File: src/rtl/reg_scoreboard_pkg.sv
// Shared register-file geometry and scoreboard types.
// FEATURE_RV32E selects the 16-entry register file.
package reg_scoreboard_pkg;

`ifdef FEATURE_RV32E
  localparam int unsigned NumRegs = 16;
`else
  localparam int unsigned NumRegs = 32;
`endif

  localparam int unsigned RegAddrW = 5;
  localparam int unsigned CntW     = 2;

  typedef logic [RegAddrW-1:0] reg_idx_t;
  typedef logic [CntW-1:0]     scb_cnt_t;

  // Largest number of outstanding writes a counter of width w can hold.
  function automatic int unsigned cnt_max(int unsigned w);
    return (1 << w) - 1;
  endfunction

endpackage

File: src/rtl/reg_scoreboard_counter.sv
// Pending-write counter for one architectural register.
// Applies issue/write-back/kill in a single step and clamps at zero on underflow.
module reg_scoreboard_counter
  import reg_scoreboard_pkg::*;
#(
  parameter int unsigned CNT_W = CntW
) (
  input  logic             clk_i,
  input  logic             reset_i,
  input  logic             inc_i,
  input  logic             wbdec_i,
  input  logic             killdec_i,
  output logic [CNT_W-1:0] count_o,
  output logic             busy_o,
  output logic             underflow_o
);

  logic [CNT_W-1:0] count_q, count_d;
  logic [CNT_W:0]   up, dn;

  always_comb begin
    up          = {1'b0, count_q} + (CNT_W + 1)'(inc_i);
    dn          = (CNT_W + 1)'(wbdec_i) + (CNT_W + 1)'(killdec_i);
    underflow_o = (up < dn);
    // The issue guard keeps the net result within range, so modular math is exact.
    count_d     = count_q + CNT_W'(inc_i) - CNT_W'(wbdec_i) - CNT_W'(killdec_i);
    if (underflow_o) begin
      count_d = '0;
    end
  end

  always_ff @(posedge clk_i) begin
    if (reset_i) begin
      count_q <= '0;
    end else begin
      count_q <= count_d;
    end
  end

  assign count_o = count_q;
  assign busy_o  = (count_q != '0);

endmodule

File: src/rtl/reg_scoreboard.sv
// Register scoreboard: per-register pending-write counters and the issue stall.
// x0 is never tracked; indices wrap to the register-file width.
module reg_scoreboard
  import reg_scoreboard_pkg::*;
#(
  parameter int unsigned NUM_REGS   = NumRegs,
  parameter int unsigned REG_ADDR_W = RegAddrW,
  parameter int unsigned CNT_W      = CntW
) (
  input  logic                  clk_i,
  input  logic                  reset_i,
  input  logic                  issue_valid_i,
  input  logic                  issue_writes_i,
  input  logic [REG_ADDR_W-1:0] issue_rd_i,
  input  logic [REG_ADDR_W-1:0] issue_rs1_i,
  input  logic [REG_ADDR_W-1:0] issue_rs2_i,
  input  logic                  issue_uses_rs1_i,
  input  logic                  issue_uses_rs2_i,
  output logic                  issue_ready_o,
  input  logic                  wb_valid_i,
  input  logic [REG_ADDR_W-1:0] wb_rd_i,
  input  logic                  kill_valid_i,
  input  logic [REG_ADDR_W-1:0] kill_rd_i,
  output logic [NUM_REGS-1:0]   busy_o,
  output logic                  idle_o,
  output logic                  err_o
);

  localparam int unsigned IdxW   = $clog2(NUM_REGS);
  localparam int unsigned CmpW   = CNT_W + 2;
  localparam int unsigned MaxCnt = cnt_max(CNT_W);

  logic [IdxW-1:0] rd_idx, rs1_idx, rs2_idx, wb_idx, kill_idx;

  assign rd_idx   = issue_rd_i[IdxW-1:0];
  assign rs1_idx  = issue_rs1_i[IdxW-1:0];
  assign rs2_idx  = issue_rs2_i[IdxW-1:0];
  assign wb_idx   = wb_rd_i[IdxW-1:0];
  assign kill_idx = kill_rd_i[IdxW-1:0];

  logic [CNT_W-1:0]    cnt [NUM_REGS];
  logic [NUM_REGS-1:0] busy;
  logic [NUM_REGS-1:0] uflow;
  logic [CmpW-1:0]     dec_rs1, dec_rs2, dec_rd;
  logic                src1_hz, src2_hz, dst_full, issue_fire;
  logic                err_q, err_d;

  assign cnt[0]   = '0;
  assign busy[0]  = 1'b0;
  assign uflow[0] = 1'b0;

  // Same-cycle write-back or kill releases a source (data is forwarded or consumer squashed).
  always_comb begin
    dec_rs1  = CmpW'(wb_valid_i && (wb_idx == rs1_idx))
             + CmpW'(kill_valid_i && (kill_idx == rs1_idx));
    dec_rs2  = CmpW'(wb_valid_i && (wb_idx == rs2_idx))
             + CmpW'(kill_valid_i && (kill_idx == rs2_idx));
    dec_rd   = CmpW'(wb_valid_i && (wb_idx == rd_idx))
             + CmpW'(kill_valid_i && (kill_idx == rd_idx));
    src1_hz  = issue_uses_rs1_i && (rs1_idx != '0) && (CmpW'(cnt[rs1_idx]) > dec_rs1);
    src2_hz  = issue_uses_rs2_i && (rs2_idx != '0) && (CmpW'(cnt[rs2_idx]) > dec_rs2);
    dst_full = issue_writes_i && (rd_idx != '0)
             && (CmpW'(cnt[rd_idx]) == (CmpW'(MaxCnt) + dec_rd));
    issue_ready_o = !(src1_hz || src2_hz || dst_full);
    issue_fire    = issue_valid_i && issue_ready_o && issue_writes_i && (rd_idx != '0);
  end

  for (genvar r = 1; r < NUM_REGS; r++) begin : g_cnt
    reg_scoreboard_counter #(
      .CNT_W(CNT_W)
    ) u_counter (
      .clk_i      (clk_i),
      .reset_i    (reset_i),
      .inc_i      (issue_fire && (rd_idx == IdxW'(r))),
      .wbdec_i    (wb_valid_i && (wb_idx == IdxW'(r))),
      .killdec_i  (kill_valid_i && (kill_idx == IdxW'(r))),
      .count_o    (cnt[r]),
      .busy_o     (busy[r]),
      .underflow_o(uflow[r])
    );
  end

  always_comb begin
    err_d = err_q || (|uflow);
  end

  always_ff @(posedge clk_i) begin
    if (reset_i) begin
      err_q <= 1'b0;
    end else begin
      err_q <= err_d;
    end
  end

  assign busy_o = busy;
  assign idle_o = ~|busy;
  assign err_o  = err_q;

endmodule

File: config.mk
export PLATFORM = ihp-sg13g2
export DESIGN_NAME = reg_scoreboard
export DESIGN_NICKNAME = d
export VERILOG_FILES = /design/src/rtl/reg_scoreboard_pkg.sv /design/src/rtl/reg_scoreboard_counter.sv /design/src/rtl/reg_scoreboard.sv
export SDC_FILE = /design/constraint.sdc
export NUM_CORES = 1
export LEC_CHECK = 0
export ABC_CLOCK_PERIOD_IN_PS = 4100
export BUFFER_PORTS_ARGS = -buffer_cell sg13g2_buf_4
export CAP_MARGIN = 20
export CORE_UTILIZATION = 51
export DETAILED_ROUTE_END_ITERATION = 8
export HOLD_SLACK_MARGIN = 0.15
export PLACE_DENSITY = 0.77
export SLEW_MARGIN = 15
export SYNTH_ARGS = -nofsm -noshare
export SYNTH_HDL_FRONTEND = slang
export SYNTH_SLANG_ARGS = --single-unit
File: constraint.sdc
create_clock -name clk_i -period 4.1 [get_ports clk_i]
set_input_delay 0.82 -clock clk_i [delete_from_list [all_inputs] [get_ports clk_i]]
set_output_delay 0.82 -clock clk_i [all_outputs]
set_load 0.01 [all_outputs]
==> results.txt, run 1 <==
Detailed-route via count - 10.6k
Tapcell count - 0
Pwr per Cell Area - 108 nW/µm²
CTS tree - built
Starting density of the core - 52.5%
GP Congestion - 0.678
XOR/XNOR Fraction of Synth Area - 8.04%
Sink Count - 63
Maximum VDD drop - 5790 µV
Main combinational cell family by area after synthesis - simple AND/OR/NAND/NOR gates
Root Buffer - buf_8
Num ports - 68
Ys flop type - dfrbpq_1
Final hold vios - 0
Setup bufs post-CTS - 0
Setup-failing EPs final - 0
Vias in the first global route - 9,810
Fmax - 290 MHz
MaxCap Viol Count - 0
Routed wire length - 48,400 µm
Rel. slew slack - 74.3%
Post-synthesis simple-gate area fraction - 34.5%
Period utilisation layout - 84.1%
Minimum clock period - 3.45 ns
I/O Buffers - 66
Mux share of post-synthesis cell area - 11.8%
Library cells used by synthesis - 42
CTS resizes - 0
Global-route wire length before repair - 70,900 µm
Later-pin clock latency in the skew report - 0.30 ns
Final ANT Viol Nets - 0
Status - complete, but fails checks
Die Y - 221 µm
Clock Power Share - 41.6%
CP arrival - 2.63 ns
CTS Buf Count - 17
Synthesized area per cell - 12.0 µm²
Worst-path clk slew - 0.03 ns
Seq cells post-synth - 63
First-pass DRT Iterations - 5
Synth warn - 1
Synth top area share - 17.4%
Die X - 221 µm
Iter 0 DRT Violations - 1,046
Fillers - 2,008
# diodes - 0
Grt total ovfl - 0
CTS H-tree lvls - 4
Sw Pwr - 0.000434 W
Footprint of the multi-input gates - 12,200 µm²
Seq/Total Area, Yosys - 17.4%
Largest cells by area after synthesis - dfrbpq_1 17%, nor2_1 8.1%, mux2_1 6.3%, o21ai_1 5.0%, xnor2_1 4.9%
DRC - 0
Critical Path RT - 3.28 ns
Post-synth top cells - 198 x nor2_1, 119 x nand2_1, 115 x buf_1, 97 x o21ai_1, 87 x a21oi_1
Largest area contributor in the netlist - dfrbpq_1
Area grow syn2layout - 4.18%
Largest net degree at the start of global routing - 17
GRT Overall Usage - 13.0%
Wire per inst - 32.1 µm
Int Pwr - 0.00156 W
Cts hold-fix bufs - 0
Slowest CP cell - nor4_2
Number of max-fanout violations in the final report - 1
RSZ-0062 raised after global routing - false
Clock skew - 0.00738 ns
Share of cells above drive strength 1 - 6.90%
Nets - 1,541
Sw Share - 21.8%
Startpoint Class - input pin
Area of the mapped netlist - 17,700 µm²
Sequential power share - 42.7%
Compound-Gate Fraction of Synth Area - 14.7%
Max Slew Vio Count - 0
CP Cell Sequence - buf_4 -> buf_1 -> buf_1 -> mux2_1 -> nand3_1 -> nand4_1 -> nand4_1 -> a221oi_1 -> nor4_2 -> and2_1 -> buf_4
Core Area - 33,700 µm²
Pre-CTS WS - 0.535 ns
Leak pwr - 1030 nW
Site Rows - 48
Top fanout value on the critical path - 8
Worst-Margin Slew - 0.644 ns
Logic pwr share - 15.7%
Antenna violations before repair - 0
Worst stage delay on the critical path - 0.37 ns
Sum Neg Setup Slack - 0 ns
Hold Crit Class - flop to flop
Hpwl dp - 40,100 µm
Cell with the most instances after synthesis - nor2_1
Worst Setup Path Type - input pin to output port
Vias per Instance - 7.05
Syn Inst Count - 1,471
Register Area - 3090 µm²
Clock Path Buffers - 2
Die area - 49,000 µm²
Worst setup margin - 0.652 ns
Violated checks - max-fanout violations
CP endpoint kind - output port
state kept, by name, summed over array words and instances (netlist names):
register                 count
g_cnt.u_counter.count_o     62
err_o                        1
layout by cell type, fill, tap and decap left out, types with 38 or more instances in the layout:
| cell type | n |
|---|---|
| xor2_1 | 38 |
| nand3_1 | 45 |
| nor2_1 | 198 |
| inv_1 | 54 |
| and2_1 | 43 |
| nand2b_1 | 45 |
| or2_1 | 57 |
| o21ai_1 | 97 |
| tiehi | 63 |
| xnor2_1 | 60 |
| buf_4 | 66 |
| buf_1 | 90 |
| a21oi_1 | 87 |
| nor3_1 | 51 |
| dfrbpq_1 | 63 |
| nand2_1 | 119 |
| mux2_1 | 61 |
| nor2b_1 | 47 |
power by group through the flow:
stage / combinational [W] / sequential (W) / clock (W)
6_report: 0.000313 / 0.000852 / 0.000829
5_1_grt: 0.000333 / 0.000852 / 0.000865
3_5_place_dp: 0.000303 / 0.000858 / 0
2_1_floorplan: 0.000248 / 0.000851 / 0
4_1_cts: 0.000304 / 0.000851 / 0.000835
3_3_place_gp: 0.000299 / 0.000858 / 0
worst paths after layout:
path | from | slack [ns] | to | cells past startpoint
max | issue_rs2_i[2] | 0.65 | issue_ready_o | 11
min | g_cnt[20].u_counter.count_o[0] | 0.37 | g_cnt[20].u_counter.count_o[1] | 2
max reg2reg | g_cnt[30].u_counter.count_o[1] | 1.25 | err_o | 13
min reg2reg | g_cnt[20].u_counter.count_o[0] | 0.37 | g_cnt[20].u_counter.count_o[1] | 2
area by class of cell:
class	instances	share of cell area, %
multi-input combinational	1151	66.3
clock buffer	17	4.06
sequential	63	16.7
timing repair buffer	157	8.79
inverter	54	1.60
tie	64	2.52
clock inverter	1	0.0295
worst max-delay path: cells and delay by family:
kind                   cells  cell delay (ns)
buffers and inverters      4             0.65
multiplexers               1             0.20
AO/OA/AOI/OAI              1             0.09
AND/OR/NAND/NOR            5             0.88
cell families after synthesis:
kind of cell              count (synthesis)
AOI/OAI and AO/OA                       259
xor gates and xnor gates                 98
buffers and inverters                   255
DFF                                      63
muxes                                    90
other                                     2
and+or+nand+nor                         704
routing by layer:
metal | up-vias | routed length [µm] | GRT usage (%)
Metal1 | 5015 | - | -
Metal3 | 693 | 21200 | 20.7
Metal4 | 59 | 5490 | 1.47
Metal2 | 4860 | 21200 | 30.7
Metal5 | - | 540 | 0.259
per-stage QoR:
| step | power [W] | util (%) | hold WS, ns | cells | area [µm²] |
|---|---|---|---|---|---|
| CTS | 0.00199 | 54.7 | 0.371 | 1507 | 18400 |
| floorplan | 0.00110 | - | 0.359 | 1533 | 18100 |
| global route | 0.00205 | 54.7 | 0.398 | 1507 | 18400 |
| global placement | 0.00116 | 52.5 | 0.360 | 1489 | 17700 |
| detailed placement | 0.00116 | 52.5 | 0.364 | 1489 | 17700 |
| finish | 0.00199 | 54.7 | 0.365 | 1507 | 18400 |
Power figures use the tool's default switching activity.
==> inputs of run 2 (changes only) <==
--- a/config.mk
+++ b/config.mk
@@ -5,7 +5,7 @@
 export SDC_FILE = /design/constraint.sdc
 export NUM_CORES = 1
 export LEC_CHECK = 0
-export ABC_CLOCK_PERIOD_IN_PS = 4100
+export ABC_CLOCK_PERIOD_IN_PS = 3400
 export BUFFER_PORTS_ARGS = -buffer_cell sg13g2_buf_4
 export CAP_MARGIN = 20
 export CORE_UTILIZATION = 51
==> constraint.sdc (replaced) <==
create_clock -name clk_i -period 3.4 [get_ports clk_i]
set_input_delay 0.68 -clock clk_i [delete_from_list [all_inputs] [get_ports clk_i]]
set_output_delay 0.68 -clock clk_i [all_outputs]
set_load 0.01 [all_outputs]
==> run 2 against run 1 <==
Against the previous run:
- the run still ends with max-fanout violations unresolved
- first-iteration DRC count down 2.2%
- die area unchanged
- count of clock-buffer cells in the layout unchanged
- sequential share of layout area down 0.17 points
- clock skew up 0.0070 ns
- power up 21%
- sequential cell count unchanged
- critical path type unchanged
- largest cell class unchanged
- highest routed layer unchanged
==> results.txt, run 2 (synthesis gave the netlist of run 1 again) <==
Status - complete, but fails checks
Violated checks - max-fanout violations
CP endpoint kind - output port
CP Cell Sequence - buf_4 -> buf_8 -> buf_1 -> buf_1 -> nand2b_1 -> o21ai_1 -> a221oi_1 -> a22oi_1 -> a221oi_1 -> nor4_2 -> and2_1 -> buf_4
Fmax - 329 MHz
Most common cell after layout, fill and taps aside - nor2_1
Iter 0 DRT Violations - 1,023
CTS tree - built
CP arrival - 2.36 ns
Sum Neg Setup Slack - 0 ns
Hold Crit Class - flop to flop
Later-pin clock latency in the skew report - 0.31 ns
Largest net degree at the start of global routing - 17
Core Area - 33,700 µm²
Max Slew Vio Count - 0
Clock Path Buffers - 2
Final core utilization - 55.3%
Worst setup margin - 0.360 ns
Minimum clock period - 3.04 ns
Worst-Margin Slew - 0.576 ns
Starting density of the core - 52.5%
Number of max-fanout violations in the final report - 1
Cell area after layout - 18,600 µm²
Clock skew - 0.0144 ns
Layout Cells excl Fill - 1,528
DRC - 0
Top fanout value on the critical path - 8
Detailed-route via count - 10.7k
Wl on Metal2 - 21,200 µm
Share of cells above drive strength 1 - 7.26%
Setup bufs post-CTS - 0
CTS Buf Count - 17
Pwr per Cell Area - 129 nW/µm²
Placed cells - 1,510
RSZ-0062 raised after global routing - false
Die X - 221 µm
First-pass DRT Iterations - 5
Global-route wire length before repair - 72,700 µm
# diodes - 0
Die area - 49,000 µm²
Slowest CP cell - nor4_2
Startpoint Class - input pin
Max reg flops - 62
Sink Count - 63
Wire length on Metal4 - 5870 µm
GRT Overall Usage - 13.3%
Placed instance area - 17,900 µm²
Area grow syn2layout - 5.28%
Maximum VDD drop - 9190 µV
Wire per inst - 32.1 µm
CTS H-tree lvls - 4
Site Rows - 48
Nets - 1,562
Vias per Instance - 7.03
Fillers - 1,991
Final hold vios - 0
Cts hold-fix bufs - 0
Routed wire length - 49,000 µm
Worst Setup Path Type - input pin to output port
Worst-path clk slew - 0.03 ns
Rel. slew slack - 77.0%
Routed wl Metal3 - 21,200 µm
Pre-CTS WS - 0.197 ns
Final ANT Viol Nets - 0
Hpwl dp - 41,000 µm
Leak pwr - 1020 nW
MaxCap Viol Count - 0
Vias in the first global route - 10.0k
Period utilisation layout - 89.4%
Critical Path RT - 2.72 ns
Tapcell count - 0
Setup-failing EPs final - 0
CTS resizes - 0
Most frequent cells in the layout - 198 x nor2_1, 119 x nand2_1, 104 x buf_1, 97 x o21ai_1, 87 x a21oi_1
GP Congestion - 0.633
Root Buffer - buf_8
Antenna violations before repair - 0
Die Y - 221 µm
Num ports - 68
Grt total ovfl - 0
I/O Buffers - 66
Worst stage delay on the critical path - 0.39 ns
## run 2: layout make-up
class                      instances  area [µm²]  area share, %
multi-input combinational       1151       12200           65.6
sequential                        63        3090           16.6
timing repair buffer             178        1810           9.74
clock buffer                      17         749           4.02
tie                               64         464           2.49
inverter                          54         296           1.59
clock inverter                     1        5.44         0.0292
## run 2: metrics by stage
| step | hold slack [ns] | power [W] |
|---|---|---|
| final | 0.366 | 0.00240 |
| after global routing | 0.402 | 0.00248 |
| after CTS | 0.365 | 0.00241 |
| after detailed placement | 0.355 | 0.00141 |
| after global placement | 0.352 | 0.00140 |
| after floorplan | 0.359 | 0.00132 |
## run 2: power breakdown
group          internal [W]  switching [W]
sequential          0.00102      0.0000123
combinational      0.000167       0.000216
clock              0.000705       0.000288
total               0.00189       0.000516
## run 2: final timing paths
| kind | start | slack [ns] | to | cells after the start |
|---|---|---|---|---|
| max | issue_rs2_i[2] | 0.36 | issue_ready_o | 12 |
| min | g_cnt[31].u_counter.count_o[0] | 0.37 | g_cnt[31].u_counter.count_o[1] | 2 |
| max reg2reg | g_cnt[27].u_counter.count_o[1] | 0.68 | err_o | 14 |
| min reg2reg | g_cnt[31].u_counter.count_o[0] | 0.37 | g_cnt[31].u_counter.count_o[1] | 2 |
## run 2: worst max-delay path: cells and delay by family
family | cells | cell delay (ns)
buf+inv | 5 | 0.59
simple gates | 3 | 0.68
compound gates | 4 | 0.43
## run 2: per-layer routing
layer / part of all wire, % / up-vias / track usage, %
Metal4: 12 / 48 / 1.96
Metal1: - / 5055 / -
Metal3: 43 / 730 / 20.8
Metal5: 1.5 / - / 0.467
Metal2: 43 / 4914 / 31.1
==> inputs of run 3 (changes only) <==
--- a/config.mk
+++ b/config.mk
@@ -8,10 +8,11 @@
 export ABC_CLOCK_PERIOD_IN_PS = 3400
 export BUFFER_PORTS_ARGS = -buffer_cell sg13g2_buf_4
 export CAP_MARGIN = 20
-export CORE_UTILIZATION = 51
+export CORE_UTILIZATION = 40
 export DETAILED_ROUTE_END_ITERATION = 8
 export HOLD_SLACK_MARGIN = 0.15
-export PLACE_DENSITY = 0.77
+export PLACE_DENSITY = 0.65
+export RECOVER_POWER = 50
 export SLEW_MARGIN = 15
 export SYNTH_ARGS = -nofsm -noshare
 export SYNTH_HDL_FRONTEND = slang
==> run 3 against run 2 <==
Against the previous run:
- highest routed layer unchanged
- largest cell class unchanged
- count of clock-buffer cells in the layout unchanged
- core utilization is 12 points lower
- critical endpoint is now err_o
- via count increased by 0.66%
- critical path depth up 3
- critical path type is now input pin to flop
- the run still ends with max-fanout violations unresolved
==> results.txt, run 3 (synthesis gave the netlist of run 1 again) <==
CTS Buf Count - 17
Area grow syn2layout - 5.67%
Final hold vios - 0
Site Rows - 55
Critical Path RT - 3.58 ns
Violated checks - max-fanout violations
Die X - 245 µm
Antenna violations before repair - 0
Sink Count - 63
Largest net degree at the start of global routing - 17
Number of max-fanout violations in the final report - 1
Wire length on Metal4 - 5480 µm
Pwr per Cell Area - 129 nW/µm²
Minimum clock period - 3.26 ns
I/O Buffers - 66
First-pass DRT Iterations - 5
Iter 0 DRT Violations - 1,169
Later-pin clock latency in the skew report - 0.31 ns
CTS resizes - 0
DRC - 0
Clock skew - 0.0170 ns
Pwr Total - 0.00242 W
Top fanout value on the critical path - 8
Share of cells above drive strength 1 - 5.10%
Setup-failing EPs final - 0
Fillers - 2,855
Hold Crit Class - flop to flop
Sum Neg Setup Slack - 0 ns
Worst-path clk slew - 0.03 ns
Global-route wire length before repair - 75,300 µm
Cts hold-fix bufs - 0
Period utilisation layout - 95.8%
Hpwl dp - 43,600 µm
# diodes - 0
Max reg flops - 62
Die Y - 245 µm
Tapcell count - 0
Vias per Instance - 6.99
Fmax - 307 MHz
Logic pwr share - 16.0%
Wire per inst - 33.5 µm
Vias in the first global route - 10.1k
Detailed-route via count - 10.8k
Core Area - 43,600 µm²
Sequential power share - 42.4%
Final ANT Viol Nets - 0
Setup bufs post-CTS - 0
Startpoint Class - input pin
Routed wl Metal3 - 22,700 µm
Sw Share - 22.0%
GP Congestion - 0.573
CP endpoint kind - flop
Footprint of the multi-input gates - 12,200 µm²
Worst-Margin Slew - 0.497 ns
CTS tree - built
Status - complete, but fails checks
CP arrival - 3.43 ns
Rel. slew slack - 80.2%
Num ports - 68
Clock Path Buffers - 2
MaxCap Viol Count - 0
Sw Pwr - 0.000533 W
Grt total ovfl - 0
Leak pwr - 1610 nW
Int Pwr - 0.00188 W
Max Slew Vio Count - 0
Register Area - 3090 µm²
Most frequent cells in the layout - 198 x nor2_1, 127 x buf_1, 120 x nand2_1, 97 x o21ai_1, 88 x a21oi_1
GRT Overall Usage - 11.2%
Nets - 1,582
Clock Power Share - 41.5%
Die area - 60,200 µm²
Maximum VDD drop - 1660 µV
RSZ-0062 raised after global routing - false
Starting density of the core - 40.6%
Routed wire length - 51,800 µm
Most common cell after layout, fill and taps aside - nor2_1
Worst Setup Path Type - input pin to flop
Wl on Metal2 - 23,000 µm
Root Buffer - buf_8
CTS H-tree lvls - 4
## run 3: changes by cell type in the layout (fill, tap and decap cells not counted), sizes merged
| cell | change |
|---|---|
| buf | -7 |
| dlygate4sd2 | +27 |
## run 3: worst max-delay path, cell delays in order
cell	delay [ns]
buf_4	0.10
buf_2	0.11
buf_1	0.19
mux2_2	0.23
mux4_1	0.21
nor3_1	0.11
or4_1	0.12
nor3_1	0.05
nor4_2	0.39
nand2_1	0.47
buf_1	0.20
a22oi_1	0.13
o21ai_1	0.14
nor4_1	0.18
a21oi_1	0.10
## run 3: cell type report
| type | instances | area share (%) |
|---|---|---|
| timing repair buffer | 198 | 10.1 |
| tie | 64 | 2.48 |
| multi-input combinational | 1151 | 65.3 |
| inverter | 54 | 1.58 |
| clock inverter | 1 | 0.0291 |
| clock buffer | 17 | 4.01 |
| sequential | 63 | 16.5 |
## run 3: layer usage
metal	track usage, %	share of wire, %	vias up
Metal1	-	-	5106
Metal2	26.8	44	4970
Metal3	17.6	44	691
Metal4	1.03	11	51
Metal5	0.194	1.2	-
## run 3: per-stage QoR
step / cell area, µm² / hold slack, ns / setup slack [ns] / util [%] / instances
after floorplan: 18100 / 0.359 / 0.862 / - / 1533
after global routing: 18700 / 0.413 / 0.0929 / 42.9 / 1548
after detailed placement: 18000 / 0.360 / 0.102 / 41.3 / 1530
after global placement: 18000 / 0.366 / 0.0742 / 41.3 / 1530
after CTS: 18800 / 0.370 / 0.274 / 43.0 / 1548
final: 18700 / 0.366 / 0.142 / 42.9 / 1548
## run 3: worst paths after layout
kind,endpoint,from,slack (ns),cells after the start
worst max-delay path,err_o,issue_rs1_i[0],0.14,15
worst min-delay path,g_cnt[20].u_counter.count_o[1],g_cnt[20].u_counter.count_o[0],0.37,2
worst min register to register,g_cnt[20].u_counter.count_o[1],g_cnt[20].u_counter.count_o[0],0.37,2
worst max register to register,err_o,g_cnt[6].u_counter.count_o[1],0.48,13
## run 3: power groups by stage
| stage | clock [W] | combinational (W) | sequential, W |
|---|---|---|---|
| after floorplan | 0 | 0.000299 | 0.00103 |
| after global placement | 0 | 0.000380 | 0.00104 |
| after detailed placement | 0 | 0.000382 | 0.00104 |
| after CTS | 0.00102 | 0.000384 | 0.00103 |
| after global routing | 0.00105 | 0.000413 | 0.00103 |
| final | 0.00100 | 0.000388 | 0.00103 |
